$ cat src/rtl/shift_sched_pkg.sv
// Shared FSM state type and rotate-direction encodings for the shift scheduler.
package shift_sched_pkg;

  typedef enum logic [1:0] {
    IDLE = 2'd0,
    RUN  = 2'd1,
    DONE = 2'd2
  } state_e;

  localparam logic DIR_RIGHT = 1'b0;
  localparam logic DIR_LEFT  = 1'b1;

endpackage

$ cat src/rtl/shift_core.sv
// Combinational WIDTH-bit circular rotate by a variable amount in either direction.
module shift_core
  import shift_sched_pkg::*;
#(
  parameter int WIDTH = 8,
  parameter int AMT_W = 3
) (
  input  logic [WIDTH-1:0] data_i,
  input  logic [AMT_W-1:0] amt_i,
  input  logic             dir_i,
  output logic [WIDTH-1:0] data_o
);

  logic [2*WIDTH-1:0] dbl;
  logic [2*WIDTH-1:0] shr;
  logic [2*WIDTH-1:0] shl;

  // Shifting a doubled copy makes the bits falling off one end reappear at the other.
  always_comb begin
    dbl = {data_i, data_i};
    shr = dbl >> amt_i;
    shl = dbl << amt_i;
    if (dir_i == DIR_LEFT) begin
      data_o = shl[2*WIDTH-1:WIDTH];
    end else begin
      data_o = shr[WIDTH-1:0];
    end
  end

endmodule

$ cat src/rtl/shift_sched.sv
// Two-requester round-robin scheduler running one-bit-per-cycle rotate jobs.
module shift_sched
  import shift_sched_pkg::*;
#(
  parameter int WIDTH = 8,
  parameter int AMT_W = 3
) (
  input  logic             clk,
  input  logic             reset,
  input  logic             req0,
  input  logic             req1,
  input  logic [WIDTH-1:0] a0,
  input  logic [WIDTH-1:0] a1,
  input  logic [AMT_W-1:0] amt0,
  input  logic [AMT_W-1:0] amt1,
  input  logic             dir0,
  input  logic             dir1,
  output logic             gnt0,
  output logic             gnt1,
  output logic             done0,
  output logic             done1,
  output logic [WIDTH-1:0] y,
  output logic             busy
);

  state_e             state_q, state_d;
  logic [WIDTH-1:0]   work_q, work_d;
  logic [AMT_W-1:0]   cnt_q, cnt_d;
  logic               dir_q, dir_d;
  logic               id_q, id_d;
  logic               prio_q, prio_d;
  logic [WIDTH-1:0]   y_q, y_d;
  logic [WIDTH-1:0]   step;

  shift_core #(
    .WIDTH (WIDTH),
    .AMT_W (AMT_W)
  ) u_core (
    .data_i (work_q),
    .amt_i  (AMT_W'(1)),
    .dir_i  (dir_q),
    .data_o (step)
  );

  always_ff @(posedge clk) begin
    if (reset) begin
      state_q <= IDLE;
      work_q  <= '0;
      cnt_q   <= '0;
      dir_q   <= DIR_RIGHT;
      id_q    <= 1'b0;
      prio_q  <= 1'b0;
      y_q     <= '0;
    end else begin
      state_q <= state_d;
      work_q  <= work_d;
      cnt_q   <= cnt_d;
      dir_q   <= dir_d;
      id_q    <= id_d;
      prio_q  <= prio_d;
      y_q     <= y_d;
    end
  end

  always_comb begin
    state_d = state_q;
    work_d  = work_q;
    cnt_d   = cnt_q;
    dir_d   = dir_q;
    id_d    = id_q;
    prio_d  = prio_q;
    y_d     = y_q;
    case (state_q)
      IDLE: begin
        if (gnt0 || gnt1) begin
          work_d = gnt1 ? a1 : a0;
          cnt_d  = gnt1 ? amt1 : amt0;
          dir_d  = gnt1 ? dir1 : dir0;
          id_d   = gnt1;
          prio_d = gnt0;
          if (cnt_d == '0) begin
            state_d = DONE;
            y_d     = work_d;
          end else begin
            state_d = RUN;
          end
        end
      end
      RUN: begin
        work_d = step;
        cnt_d  = cnt_q - AMT_W'(1);
        if (cnt_q == AMT_W'(1)) begin
          state_d = DONE;
          y_d     = step;
        end
      end
      DONE:    state_d = IDLE;
      default: state_d = IDLE;
    endcase
  end

  // Grants and done pulses are masked by reset so an aborted cycle shows no handshake.
  always_comb begin
    gnt0  = (state_q == IDLE) && !reset && req0 && (!req1 || !prio_q);
    gnt1  = (state_q == IDLE) && !reset && req1 && (!req0 || prio_q);
    done0 = (state_q == DONE) && !reset && !id_q;
    done1 = (state_q == DONE) && !reset && id_q;
    busy  = (state_q != IDLE);
    y     = y_q;
  end

endmodule

$ cat config.mk
export PLATFORM = asap7
export DESIGN_NAME = shift_sched
export DESIGN_NICKNAME = d
export VERILOG_FILES = /design/src/rtl/shift_sched_pkg.sv /design/src/rtl/shift_core.sv /design/src/rtl/shift_sched.sv
export SDC_FILE = /design/constraint.sdc
export NUM_CORES = 1
export LEC_CHECK = 0
export ABC_CLOCK_PERIOD_IN_PS = 380
export BUFFER_PORTS_ARGS = -buffer_cell BUFx4_ASAP7_75t_R
export CAP_MARGIN = 20
export CELL_PAD_IN_SITES_DETAIL_PLACEMENT = 1
export CELL_PAD_IN_SITES_GLOBAL_PLACEMENT = 2
export CORE_UTILIZATION = 35
export CORNER = TC
export CTS_BUF_LIST = BUFx4_ASAP7_75t_R
export CTS_CLUSTER_SIZE = 12
export DETAILED_ROUTE_END_ITERATION = 16
export GPL_TIMING_DRIVEN = 0
export PLACE_DENSITY = 0.8
export SLEW_MARGIN = 10
export SYNTH_ARGS = -nofsm -noshare
export SYNTH_HDL_FRONTEND = slang
export SYNTH_SLANG_ARGS = --single-unit
$ cat constraint.sdc
# times in ps, capacitances in fF
create_clock -name clk -period 380 [get_ports clk]
set_input_delay 95 -clock clk [delete_from_list [all_inputs] [get_ports clk]]
set_output_delay 95 -clock clk [all_outputs]
set_load 1 [all_outputs]
==> After elaboration in Yosys (flattened, before gate mapping) <==
Cells that the tools add are included.
{ "classes": {"n_addsub": 1, "eq_ne": 6, "mux": 16, "n_reduce_logical": 24} }
{ "op_table": {"columns": ["op", "count"], "rows": [
  ["2-to-1 mux 8 bit", 6],
  ["one-hot mux 8 bit (2 select lines)", 2],
  ["logical AND 1 bit", 8],
  ["2-to-1 mux 2 bit", 3],
  ["2-to-1 mux 3 bit", 2],
  ["inequality test 2 bit, second input constant", 3],
  ["one-hot mux 3 bit (2 select lines)", 1],
  ["AND reduction 2 bit", 3],
  ["logical NOT 1 bit", 5],
  ["one-hot mux 2 bit (2 select lines)", 1],
  ["AND reduction 4 bit", 1],
  ["nonzero test 2 bit", 2],
  ["== test 3 x 1 -> 1 bit, second input constant", 1],
  ["logical NOT 3 bit", 1],
  ["logical OR 1 bit", 3],
  ["subtractor 3 x 1 -> 3 bit, second input constant", 1],
  ["== test 2 x 1 -> 1 bit, second input constant", 1],
  ["== test 2 bit, second input constant", 1],
  ["logical NOT 2 bit", 1],
  ["2-to-1 mux 1 bit", 1]
]} }
{ "totals": {"register_bits": 24, "in_bits": 28, "output_inout_bits": 13, "wordCells": 54} }

==> Logic depth before layout (Yosys ltp) <==
Gate-level depths: netlist of the first run.
{ "depth": {"depth_word": 9, "ltp_mapped": 9, "depth_no_buf": 7} }

==> Hierarchy <==
From an unflattened synthesis of the first run, not the netlist that was laid out.
{ "unflattened": {"cells_unflattened": 251, "area_unflattened_um2": 29.422} }
{ "by_module_without_submodules": {"columns": ["module", "n_inst", "cells_per_inst", "area_each_um2", "seq_area_each_um2"], "rows": [
  ["shift_sched", 1, 182, 22.424, 6.998],
  ["shift_core", 1, 69, 6.998, 0.000]
]} }

==> Worst setup path after synthesis of the first run <==
Ideal clock, no wire load.
{ "synth_timing": {"path_type": "input port to output port", "startpoint": "in reset", "endpoint": "out done0", "arrival_time_ps": 258.0, "t_required_ps": 285.0, "path_slack_ps": 27.0, "cell_stages": 6, "path_buffers": 4, "path_cell_list": "BUFx2 > INVx1 > BUFx2 > BUFx2 > BUFx2 > AND4x1"} }
{ "synth_between": {"elab_chain_len": 3} }
{ "synth_lines": {"columns": ["item", "line", "text"], "rows": [
  ["start: declaration", "shift_sched.sv:9", "input logic reset,"],
  ["logical NOT 1 bit", "shift_sched.sv:106", "done0 = (state_q == DONE) && !reset && !id_q;"],
  ["logical AND 1 bit (2 in a row)", "shift_sched.sv:106", null],
  ["end: declaration", "shift_sched.sv:20", "output logic done0,"]
]} }
No other way between the ends.

==> Worst setup path after layout of the first run <==
{ "layout_timing": {"startpoint": "reg state_q[0]", "endpoint": "out gnt1"} }
{ "layout_between": {"elab_chain_len": 4} }
{ "layout_lines": {"columns": ["item", "line", "text"], "rows": [
  ["start: declaration", "shift_sched.sv:26", "state_e state_q, state_d;"],
  ["start signal: assignment", "shift_sched.sv:55", "state_q <= state_d;"],
  ["logical NOT 2 bit", "shift_sched.sv:105", "gnt1 = (state_q == IDLE) && !reset && req1 && (!req0 || prio_q);"],
  ["logical AND 1 bit (3 in a row)", "shift_sched.sv:105", null],
  ["end: declaration", "shift_sched.sv:19", "output logic gnt1,"]
]} }
No other way between the ends.

==> results of run 1 <==
-- Yosys cell counts, drive strengths merged --
cell type	instances
OR5	2
OA21	2
INV	28
AND3	2
AO32	2
OR4	2
OAI21	7
OA211	17
BUF	15
OR2	1
NOR3	7
DFFHQN	24
AO211	1
AO21	22
AND5	9
AOI21	2
OAI22	1
AOI211	13
NAND2	8
AND2	25
OR3	4
AND4	2
NOR2	3
-- flip-flops by register name (all words and copies together), names as in the netlist --
name and flops:
y 8, work_q 8, state_q 2, dir_q 1, cnt_q 3, prio_q 1
id_q 1
-- report_power, final --
part / leakage (nW) / switching (mW) / internal (mW)
Combinational: 20.3 / 0.0654 / 0.0679
Sequential: 5.40 / 0.00934 / 0.0951
Clock: 0.435 / 0.0245 / 0.0155
Total: 26.1 / 0.0992 / 0.178
-- cell families after synthesis --
family	after synthesis	synth area share
AND/OR/NAND/NOR	65	0.275
buffers and inverters	43	0.105
flip-flops	24	0.287
AO/OA/AOI/OAI	67	0.334
-- timing repair --
action                                  CTS  global route
endpoints found under the setup margin    1             2
resized for setup                         1             2
hold buffers                              0             0
-- per-stage QoR --
step / instances / TNS (ps) / setup slack (ps)
3_5_place_dp: 298 / -24.2 / -24.2
5_1_grt: 301 / 0 / 1.98
4_1_cts: 301 / 0 / 2.98
6_report: 301 / 0 / 9.39
2_1_floorplan: 199 / 0 / 27.0
3_3_place_gp: 298 / -26.2 / -26.2
-- layer usage --
| layer | vias up | GRT usage | part of all wire |
|---|---|---|---|
| M7 | - | 0 | 0 |
| M6 | 0 | 0 | 0 |
| M5 | 0 | 0.0104 | 0.014 |
| M4 | 14 | 0.0216 | 0.068 |
| M3 | 86 | 0.142 | 0.49 |
| M2 | 1053 | 0.154 | 0.43 |
| M1 | 794 | - | - |
-- critical path: cells and delay by family (launching register included) --
kind,cells,cell delay [ps]
AND/OR/NAND/NOR,2,84
buffers and inverters,4,76
flip-flops,1,58
-- path summary, 6_finish.rpt --
| check | start | end | slack [ps] | depth (start not counted) |
|---|---|---|---|---|
| hold reg to reg | work_q[6] | work_q[6] | 63 | 1 |
| setup reg to reg | state_q[0] | y[0] | 76 | 9 |
| hold / removal | work_q[6] | work_q[6] | 63 | 1 |
| setup / recovery | state_q[0] | gnt1 | 9 | 6 |
-- area by class of cell --
cell class / instances / area, um2
fill: 474 / 36.8
sequential: 24 / 7.00
multi-input combinational: 132 / 14.9
clock inverter: 1 / 0.0729
clock buffer: 3 / 0.306
tap: 60 / 1.75
inverter: 28 / 1.31
timing repair buffer: 39 / 3.98
buffer: 14 / 1.24
==> metrics.log, run 1 <==
[metrics] wire length of the first global-routing pass: 929 um
[metrics] Cell Rows: 30
[metrics] leakage power: 26.1 nW
[metrics] nets in the synthesized netlist: 227
[metrics] Longest Clk Path Bufs: 2
[metrics] Hold/Removal Path Class: register to register
[metrics] count of final max-slew check failures: 0
[metrics] Req. time, crit path: 285 ps
[metrics] mean area per synthesized cell: 0.123 um2
[metrics] number of failing setup endpoints in the final timing report: 0
[metrics] post-DP HPWL: 461 um
[metrics] maximum number of pins on one net before global-route repair: 20
[metrics] master of the slowest instance on the critical path: OR4x2_ASAP7_75t_R
[metrics] cells taking the most area after synthesis: DFFHQNx1_ASAP7_75t_R (29%), AOI211x1_ASAP7_75t_R (9.3%), AND2x2_ASAP7_75t_R (8.6%), OA211x2_ASAP7_75t_R (8.1%), AO21x1_ASAP7_75t_R (5.4%)
[metrics] IO Pins: 41
[metrics] vias after detailed routing: 1947
[metrics] cell type with the largest total area after synthesis: DFFHQNx1_ASAP7_75t_R
[metrics] number of flip-flops and latches in the synthesized netlist: 24
[metrics] top-area cell type share of the netlist area: 0.287
[metrics] Fin Clk Skew: 3.10 ps
[metrics] total power of the final layout: 0.278 mW
[metrics] fraction of final layout cells with drive strength greater than 1: 0.473
[metrics] ant diodes: 0
[metrics] highest cell delay on the worst timing path: 59 ps
[metrics] clock latency of the later-clocked register in the worst-skew pair: 54 ps
[metrics] First-pass DRT Iterations: 2
[metrics] total length of routed wires: 590 um
[metrics] average wire length per cell after detail routing: 1.96 um
[metrics] post-CTS setup buffers: 0
[metrics] count of yosys warnings during synthesis: 1
[metrics] area of the placeable core: 67.4 um2
[metrics] post-route design area: 30.5 um2
[metrics] kind of end point of the critical path: output port
[metrics] final worst hold slack: 62.6 ps
[metrics] post-route antenna net violation count: 0
[metrics] Max Clock Freq: 2700 MHz
[metrics] clock period minus final worst setup slack: 371 ps
[metrics] Cell Pwr Density: 9100 mW/mm2
[metrics] number of buffers added on ports: 39
[metrics] height of the chip: 10.4 um
[metrics] final hold violations: 0
[metrics] final global-route overflow total: 0
[metrics] instance count of the mapped netlist: 199
[metrics] CTS root buf: BUFx4_ASAP7_75t_R
[metrics] relative area change from synthesis to final layout: 25.0%
[metrics] horizontal die dimension: 10.4 um
[metrics] Routed M4 length: 40 um
[metrics] Placer Congestion: 0.530
[metrics] vias in the first global route: 1894
[metrics] overall routing resource usage: 0.0681
[metrics] outcome: complete, no violations
[metrics] cell chain of the critical path: BUFx6f > AND2x4 > INVx4 > OR4x2 > INVx4 > BUFx4
[metrics] M3 WL post-DR: 287 um
[metrics] largest fanout on the critical path: 10
[metrics] first-iteration detailed-routing DRC count: 40
[metrics] maximum resistive drop on vdd: 1.98 mV
[metrics] initial cell density of the core: 0.363
[metrics] headroom to the max-slew limit: 0.776
[metrics] slew at the pin closest to its max-slew limit: 71.7 ps
[metrics] clock-pin slew on the worst setup and hold paths: 28 ps
[metrics] critical setup path kind: register to output port
[metrics] CP arrival: 276 ps
[metrics] RSZ-0062 raised after global routing: false
[metrics] TritonCTS clock tree: done
[metrics] number of CTS-inserted buffers: 3
[metrics] H-tree levels: 1
[metrics] Max-Cap Viols: 0
[metrics] number of nets in the finished design: 270
[metrics] fin util: 0.453
[metrics] die area: 107 um2
[metrics] portion of the post-synthesis area used by sequential elements: 0.287
[metrics] area of the mapped netlist: 24.4 um2
[metrics] crit-path most repeated cell: INVx4_ASAP7_75t_R
[metrics] number of design rule violations left after detail routing: 0
[metrics] number of different library cells in the post-synthesis netlist: 30
[metrics] area of placed instances: 30.2 um2
[metrics] CP startpoint kind: register
[metrics] Num Clock Sinks: 24
[metrics] final cycle utilization of the critical path: 0.975
[metrics] wire length on M2: 253 um
[metrics] average via count per standard cell: 6.47
[metrics] highest-count cells in the layout ignoring fill and taps: BUFx4_ASAP7_75t_R (42), INVx1_ASAP7_75t_R (26), AND2x2_ASAP7_75t_R (24), DFFHQNx1_ASAP7_75t_R (24), OA211x2_ASAP7_75t_R (17)
[metrics] leading cell type in the layout, fill and taps excluded: BUFx4_ASAP7_75t_R
(Power assumes the default switching activity.)
==> run 2: changes to the inputs <==
CORE_MARGIN = 1.2   (was unset)
==> run 2 against run 1 <==
Against the previous run:
- register-to-register slack barely moved
- maximum frequency down 0.45%
- cell count unchanged
- largest cell class unchanged
==> metrics.log, run 2 (same netlist as run 1, synthesis figures left out) <==
[metrics] outcome: complete, no violations (unchanged)
[metrics] filler cell count in the final layout: 467 (was 474)
[metrics] Cell Pwr Density: 9140 mW/mm2 (was 9100 mW/mm2)
[metrics] Placer Congestion: 0.535 (was 0.530)
[metrics] leading cell type in the layout, fill and taps excluded: BUFx4_ASAP7_75t_R (unchanged)
[metrics] total length of routed wires: 608 um (was 590 um)
[metrics] number of failing setup endpoints in the final timing report: 0 (unchanged)
[metrics] number of buffers added on ports: 39 (unchanged)
[metrics] reg-to-reg startpoint: state_q[0] (unchanged)
[metrics] final global-route overflow total: 0 (unchanged)
[metrics] area taken by multi-input logic gates: 14.9 um2 (unchanged)
[metrics] Sequential Area: 7.00 um2 (unchanged)
[metrics] TritonCTS clock tree: done (unchanged)
[metrics] leakage power: 26.1 nW (unchanged)
[metrics] H-tree levels: 1 (unchanged)
[metrics] post-route design area: 30.5 um2 (unchanged)
[metrics] total instance count after detailed placement: 298 (unchanged)
[metrics] Gates resized, CTS repair: 1 (unchanged)
[metrics] height of the chip: 10.8 um (was 10.4 um)
[metrics] Req. time, crit path: 285 ps (about the same)
[metrics] register-to-register setup slack: 76 ps (about the same)
[metrics] First-pass DRT Iterations: 2 (unchanged)
[metrics] number of CTS-inserted buffers: 3 (unchanged)
[metrics] post-DP HPWL: 472 um (was 461 um)
[metrics] RSZ-0062 raised after global routing: false (unchanged)
[metrics] largest fanout on the critical path: 10 (unchanged)
[metrics] kind of end point of the critical path: output port (unchanged)
[metrics] fraction of final layout cells with drive strength greater than 1: 0.473 (unchanged)
[metrics] number of design rule violations left after detail routing: 0 (unchanged)
[metrics] Hold/Removal Path Class: register to register (unchanged)
[metrics] post-CTS setup buffers: 0 (unchanged)
[metrics] total power of the final layout: 0.279 mW (was 0.278 mW)
[metrics] maximum resistive drop on vdd: 2.00 mV (was 1.98 mV)
[metrics] capture point of the worst reg-to-reg path: y[6] (was y[0])
[metrics] final hold violations: 0 (unchanged)
[metrics] Longest Clk Path Bufs: 2 (unchanged)
[metrics] Cell Rows: 30 (unchanged)
[metrics] clock period minus final worst setup slack: 372 ps (was 371 ps)
[metrics] average via count per standard cell: 6.40 (was 6.47)
[metrics] CTS root buf: BUFx4_ASAP7_75t_R (unchanged)
[metrics] average wire length per cell after detail routing: 2.02 um (was 1.96 um)
[metrics] Max-Cap Viols: 0 (unchanged)
[metrics] area of the placeable core: 66.9 um2 (was 67.4 um2)
[metrics] ant diodes: 0 (unchanged)
[metrics] die area: 116 um2 (was 107 um2)
[metrics] area of placed instances: 30.2 um2 (unchanged)
[metrics] endpoint of the worst hold path: work_q[6] (unchanged)
[metrics] relative area change from synthesis to final layout: 25.0% (unchanged)
[metrics] critical setup path kind: register to output port (unchanged)
[metrics] vias in the first global route: 1889 (was 1894)
[metrics] count of final max-slew check failures: 0 (unchanged)
[metrics] post-route antenna net violation count: 0 (unchanged)
[metrics] wire length of the first global-routing pass: 927 um (was 929 um)
[metrics] overall routing resource usage: 0.0648 (was 0.0681)
[metrics] number of buffers inserted by hold repair at cts: 0 (unchanged)
[metrics] Fin Clk Skew: 3.27 ps (was 3.10 ps)
[metrics] IO Pins: 41 (unchanged)
[metrics] clock-pin slew on the worst setup and hold paths: 28 ps (about the same)
[metrics] initial cell density of the core: 0.365 (was 0.363)
[metrics] final cycle utilization of the critical path: 0.980 (was 0.975)
[metrics] horizontal die dimension: 10.8 um (was 10.4 um)
[metrics] CP arrival: 277 ps (was 276 ps)
[metrics] post-route insts no fill: 301 (unchanged)
[metrics] first-iteration detailed-routing DRC count: 14 (was 40)
[metrics] CP startpoint kind: register (unchanged)
[metrics] highest-count cells in the layout ignoring fill and taps: BUFx4_ASAP7_75t_R (42), INVx1_ASAP7_75t_R (26), AND2x2_ASAP7_75t_R (24), DFFHQNx1_ASAP7_75t_R (24), OA211x2_ASAP7_75t_R (17) (unchanged)
[metrics] vias after detailed routing: 1926 (was 1947)
[metrics] Register-to-Register Path Depth: 9 (unchanged)
[metrics] Max Clock Freq: 2690 MHz (was 2700 MHz)
[metrics] maximum number of pins on one net before global-route repair: 20 (unchanged)
[metrics] Num Clock Sinks: 24 (unchanged)
[metrics] min-delay src: work_q[6] (unchanged)
[metrics] slew at the pin closest to its max-slew limit: 70.1 ps (was 71.7 ps)
[metrics] clock latency of the later-clocked register in the worst-skew pair: 55 ps (was 54 ps)
[metrics] number of nets in the finished design: 270 (unchanged)
[metrics] worst hold path depth: 1 (unchanged)
[metrics] fin util: 0.456 (was 0.453)
[metrics] headroom to the max-slew limit: 0.781 (was 0.776)
## run 2: cell counts in the layout (fill, tap and decap cells not counted)
Identical to the previous run, type by type.
## run 2: final cells by class
| type | count | area share |
|---|---|---|
| multi-input cells | 132 | 0.487 |
| flip-flops and latches | 24 | 0.229 |
| repair buffers | 39 | 0.130 |
| well taps | 60 | 0.0573 |
| inverters | 28 | 0.0430 |
| plain buffers | 14 | 0.0406 |
| clock buffers | 3 | 0.0100 |
| clock inverters | 1 | 0.00239 |
## run 2: power by group
part           leakage (nW)  switching, mW  internal, mW  total [mW]
Combinational          20.3         0.0658        0.0679       0.134
Sequential             5.40        0.00924        0.0951       0.104
Clock                 0.435         0.0254        0.0156      0.0409
Total                  26.1          0.100         0.179       0.279
## run 2: per-stage QoR
step	setup slack, ps	hold slack, ps	TNS [ps]
after floorplan	27.0	57.9	0
after global placement	-26.5	62.9	-26.5
after detailed placement	-27.4	63.4	-27.4
after CTS	3.07	63.1	0
after global routing	1.81	67.1	0
final	7.71	61.8	0
## run 2: worst max-delay path, cell delays in order, from the launching register on
cell and delay [ps]:
DFFHQNx1_ASAP7_75t_R 58, BUFx6f_ASAP7_75t_R 24, AND2x4_ASAP7_75t_R 25, INVx4_ASAP7_75t_R 8, OR4x2_ASAP7_75t_R 59, INVx4_ASAP7_75t_R 18, BUFx4_ASAP7_75t_R 27
## run 2: worst max path at each step
stage | end | start | slack, ps
6_report | gnt1 | state_q[0] | 8
2_1_floorplan | done0 | reset | 27
5_1_grt | gnt1 | state_q[0] | 2
3_3_place_gp | done0 | reset | -26
4_1_cts | gnt0 | state_q[0] | 3
3_5_place_dp | done0 | reset | -27
## run 2: per-layer routing
layer	wire length, um	up-vias	global-route usage
M1	-	794	-
M2	248	1039	0.142
M3	293	82	0.133
M4	53	11	0.0235
M5	12	0	0.0148
M6	0	0	0
M7	0	-	0
==> run 3: changes to the inputs <==
BUFFER_PORTS_ARGS = -buffer_cell BUFx3_ASAP7_75t_R   (was -buffer_cell BUFx4_ASAP7_75t_R)
==> run 3 against run 2 <==
Against the previous run:
- combinational power about the same
- clock power about the same
- global-route usage rose by 0.36 points
- worst setup slack improved by 2.9 ps
- die area unchanged
- largest power group unchanged
==> metrics.log, run 3 (same netlist as run 1, synthesis figures left out) <==
[metrics] Setup TNS: 0 ps (unchanged)
[metrics] ant diodes: 0 (unchanged)
[metrics] Cell Rows: 30 (unchanged)
[metrics] worst hold path depth: 3 (was 1)
[metrics] TritonCTS clock tree: done (unchanged)
[metrics] number of design rule violations left after detail routing: 0 (unchanged)
[metrics] RSZ-0062 raised after global routing: false (unchanged)
[metrics] initial cell density of the core: 0.365 (unchanged)
[metrics] outcome: complete, no violations (unchanged)
[metrics] maximum resistive drop on vdd: 1.54 mV (was 2.00 mV)
[metrics] total instance count after detailed placement: 298 (unchanged)
[metrics] CP startpoint kind: input port (was register)
[metrics] number of nets in the finished design: 270 (unchanged)
[metrics] Fin Clk Skew: 2.78 ps (was 3.27 ps)
[metrics] Max-Cap Viols: 0 (unchanged)
[metrics] H-tree levels: 1 (unchanged)
[metrics] headroom to the max-slew limit: 0.780 (was 0.781)
[metrics] Register-to-Register Path Depth: 9 (unchanged)
[metrics] die area: 116 um2 (unchanged)
[metrics] number of failing setup endpoints in the final timing report: 0 (unchanged)
[metrics] post-DP HPWL: 474 um (was 472 um)
[metrics] post-route design area: 29.9 um2 (was 30.5 um2)
[metrics] final cycle utilization of the critical path: 0.972 (was 0.980)
[metrics] M3 WL post-DR: 290 um (was 293 um)
[metrics] count of final max-slew check failures: 0 (unchanged)
[metrics] filler cell count in the final layout: 472 (was 467)
[metrics] master of the slowest instance on the critical path: BUFx3_ASAP7_75t_R (was OR4x2_ASAP7_75t_R)
[metrics] clock latency of the later-clocked register in the worst-skew pair: 55 ps (about the same)
[metrics] clock period minus final worst setup slack: 369 ps (was 372 ps)
[metrics] Cell Pwr Density: 9230 mW/mm2 (was 9140 mW/mm2)
[metrics] number of buffers added on ports: 39 (unchanged)
[metrics] wire length on M2: 255 um (was 248 um)
[metrics] largest fanout on the critical path: 19 (was 10)
[metrics] maximum number of pins on one net before global-route repair: 20 (unchanged)
[metrics] horizontal die dimension: 10.8 um (unchanged)
[metrics] Hold/Removal Path Class: input port to register (was register to register)
[metrics] final hold violations: 0 (unchanged)
[metrics] relative area change from synthesis to final layout: 22.5% (was 25.0%)
[metrics] leading cell type in the layout, fill and taps excluded: BUFx3_ASAP7_75t_R (was BUFx4_ASAP7_75t_R)
[metrics] leakage power: 25.3 nW (was 26.1 nW)
[metrics] overall routing resource usage: 0.0684 (was 0.0648)
[metrics] post-route insts no fill: 301 (unchanged)
[metrics] worst slack, placed: -21.6 ps (was -27.4 ps)
[metrics] CP arrival: 274 ps (was 277 ps)
[metrics] area of placed instances: 29.6 um2 (was 30.2 um2)
[metrics] total power of the final layout: 0.276 mW (was 0.279 mW)
[metrics] Num Clock Sinks: 24 (unchanged)
[metrics] slew at the pin closest to its max-slew limit: 70.3 ps (was 70.1 ps)
[metrics] average wire length per cell after detail routing: 2.02 um (about the same)
[metrics] cell chain of the critical path: BUFx2 > INVx1 > BUFx2 > BUFx3 > AND4x1 > BUFx3 (was BUFx6f > AND2x4 > INVx4 > OR4x2 > INVx4 > BUFx4)
[metrics] average via count per standard cell: 6.30 (was 6.40)
[metrics] vias in the first global route: 1924 (was 1889)
[metrics] Placer Congestion: 0.529 (was 0.535)
[metrics] number of CTS-inserted buffers: 3 (unchanged)
[metrics] total length of routed wires: 607 um (was 608 um)
[metrics] First-pass DRT Iterations: 3 (was 2)
[metrics] Routed M4 length: 47 um (was 53 um)
[metrics] first-iteration detailed-routing DRC count: 26 (was 14)
[metrics] kind of end point of the critical path: output port (unchanged)
[metrics] highest-count cells in the layout ignoring fill and taps: BUFx3_ASAP7_75t_R (42), INVx1_ASAP7_75t_R (26), AND2x2_ASAP7_75t_R (24), DFFHQNx1_ASAP7_75t_R (24), OA211x2_ASAP7_75t_R (17) (was BUFx4_ASAP7_75t_R (42), INVx1_ASAP7_75t_R (26), AND2x2_ASAP7_75t_R (24), DFFHQNx1_ASAP7_75t_R (24), OA211x2_ASAP7_75t_R (17))
[metrics] Max Clock Freq: 2710 MHz (was 2690 MHz)
[metrics] height of the chip: 10.8 um (unchanged)
[metrics] Longest Clk Path Bufs: 2 (unchanged)
[metrics] final worst hold slack: 60.1 ps (was 61.8 ps)
[metrics] wire length of the first global-routing pass: 972 um (was 927 um)
[metrics] IO Pins: 41 (unchanged)
[metrics] highest cell delay on the worst timing path: 40 ps (was 59 ps)
[metrics] final setup margin: 10.6 ps (was 7.71 ps)
[metrics] final global-route overflow total: 0 (unchanged)
[metrics] fin util: 0.447 (was 0.456)
[metrics] fraction of final layout cells with drive strength greater than 1: 0.473 (unchanged)
[metrics] vias after detailed routing: 1897 (was 1926)
[metrics] area of the placeable core: 66.9 um2 (unchanged)
[metrics] post-route antenna net violation count: 0 (unchanged)
[metrics] clock-pin slew on the worst setup and hold paths: 27 ps (was 28 ps)
[metrics] critical setup path kind: input port to output port (was register to output port)
[metrics] Req. time, crit path: 285 ps (about the same)
[metrics] CTS root buf: BUFx4_ASAP7_75t_R (unchanged)
==> run 3: layout make-up <==
class                   instances  area, um2  share of cell area
multi-input cells             132       14.9               0.497
well taps                      60       1.75              0.0585
clock buffers                   3      0.306              0.0102
clock inverters                 1     0.0729             0.00244
plain buffers                  14       1.21              0.0404
repair buffers                 39       3.41               0.114
flip-flops and latches         24       7.00               0.234
inverters                      28       1.31              0.0439
==> run 3: worst paths after layout <==
path	startpoint	end	slack (ps)
worst min register to register	work_q[6]	work_q[6]	62
worst max-delay path	reset	done0	11
worst min-delay path	dir1	dir_q	60
worst max register to register	state_q[0]	y[5]	77
==> run 3: report_power, final <==
group,total [mW],switching [mW],internal [mW]
combinational,0.131,0.0656,0.0655
sequential,0.104,0.00931,0.0951
clock,0.0408,0.0252,0.0155
==> run 3: per-layer routing <==
layer / vias to the layer above / part of all wire / global-route usage
M7: - / 0 / 0
M4: 15 / 0.077 / 0.0242
M2: 1010 / 0.42 / 0.153
M1: 794 / - / -
M6: 0 / 0 / 0
M5: 0 / 0.021 / 0.0159
M3: 78 / 0.48 / 0.138
==> run 3: repair_timing <==
item | 4_1_cts | 5_1_grt
resized for setup | 0 | 2
hold buffers | 0 | 0
setup buffers | 0 | 0
endpoints found under the setup margin | 1 | 2
==> run 3: worst max-delay path: cells and delay by family <==
kind / cells / cell delay (ps)
buffers and inverters: 5 / 138
AND/OR/NAND/NOR: 1 / 35
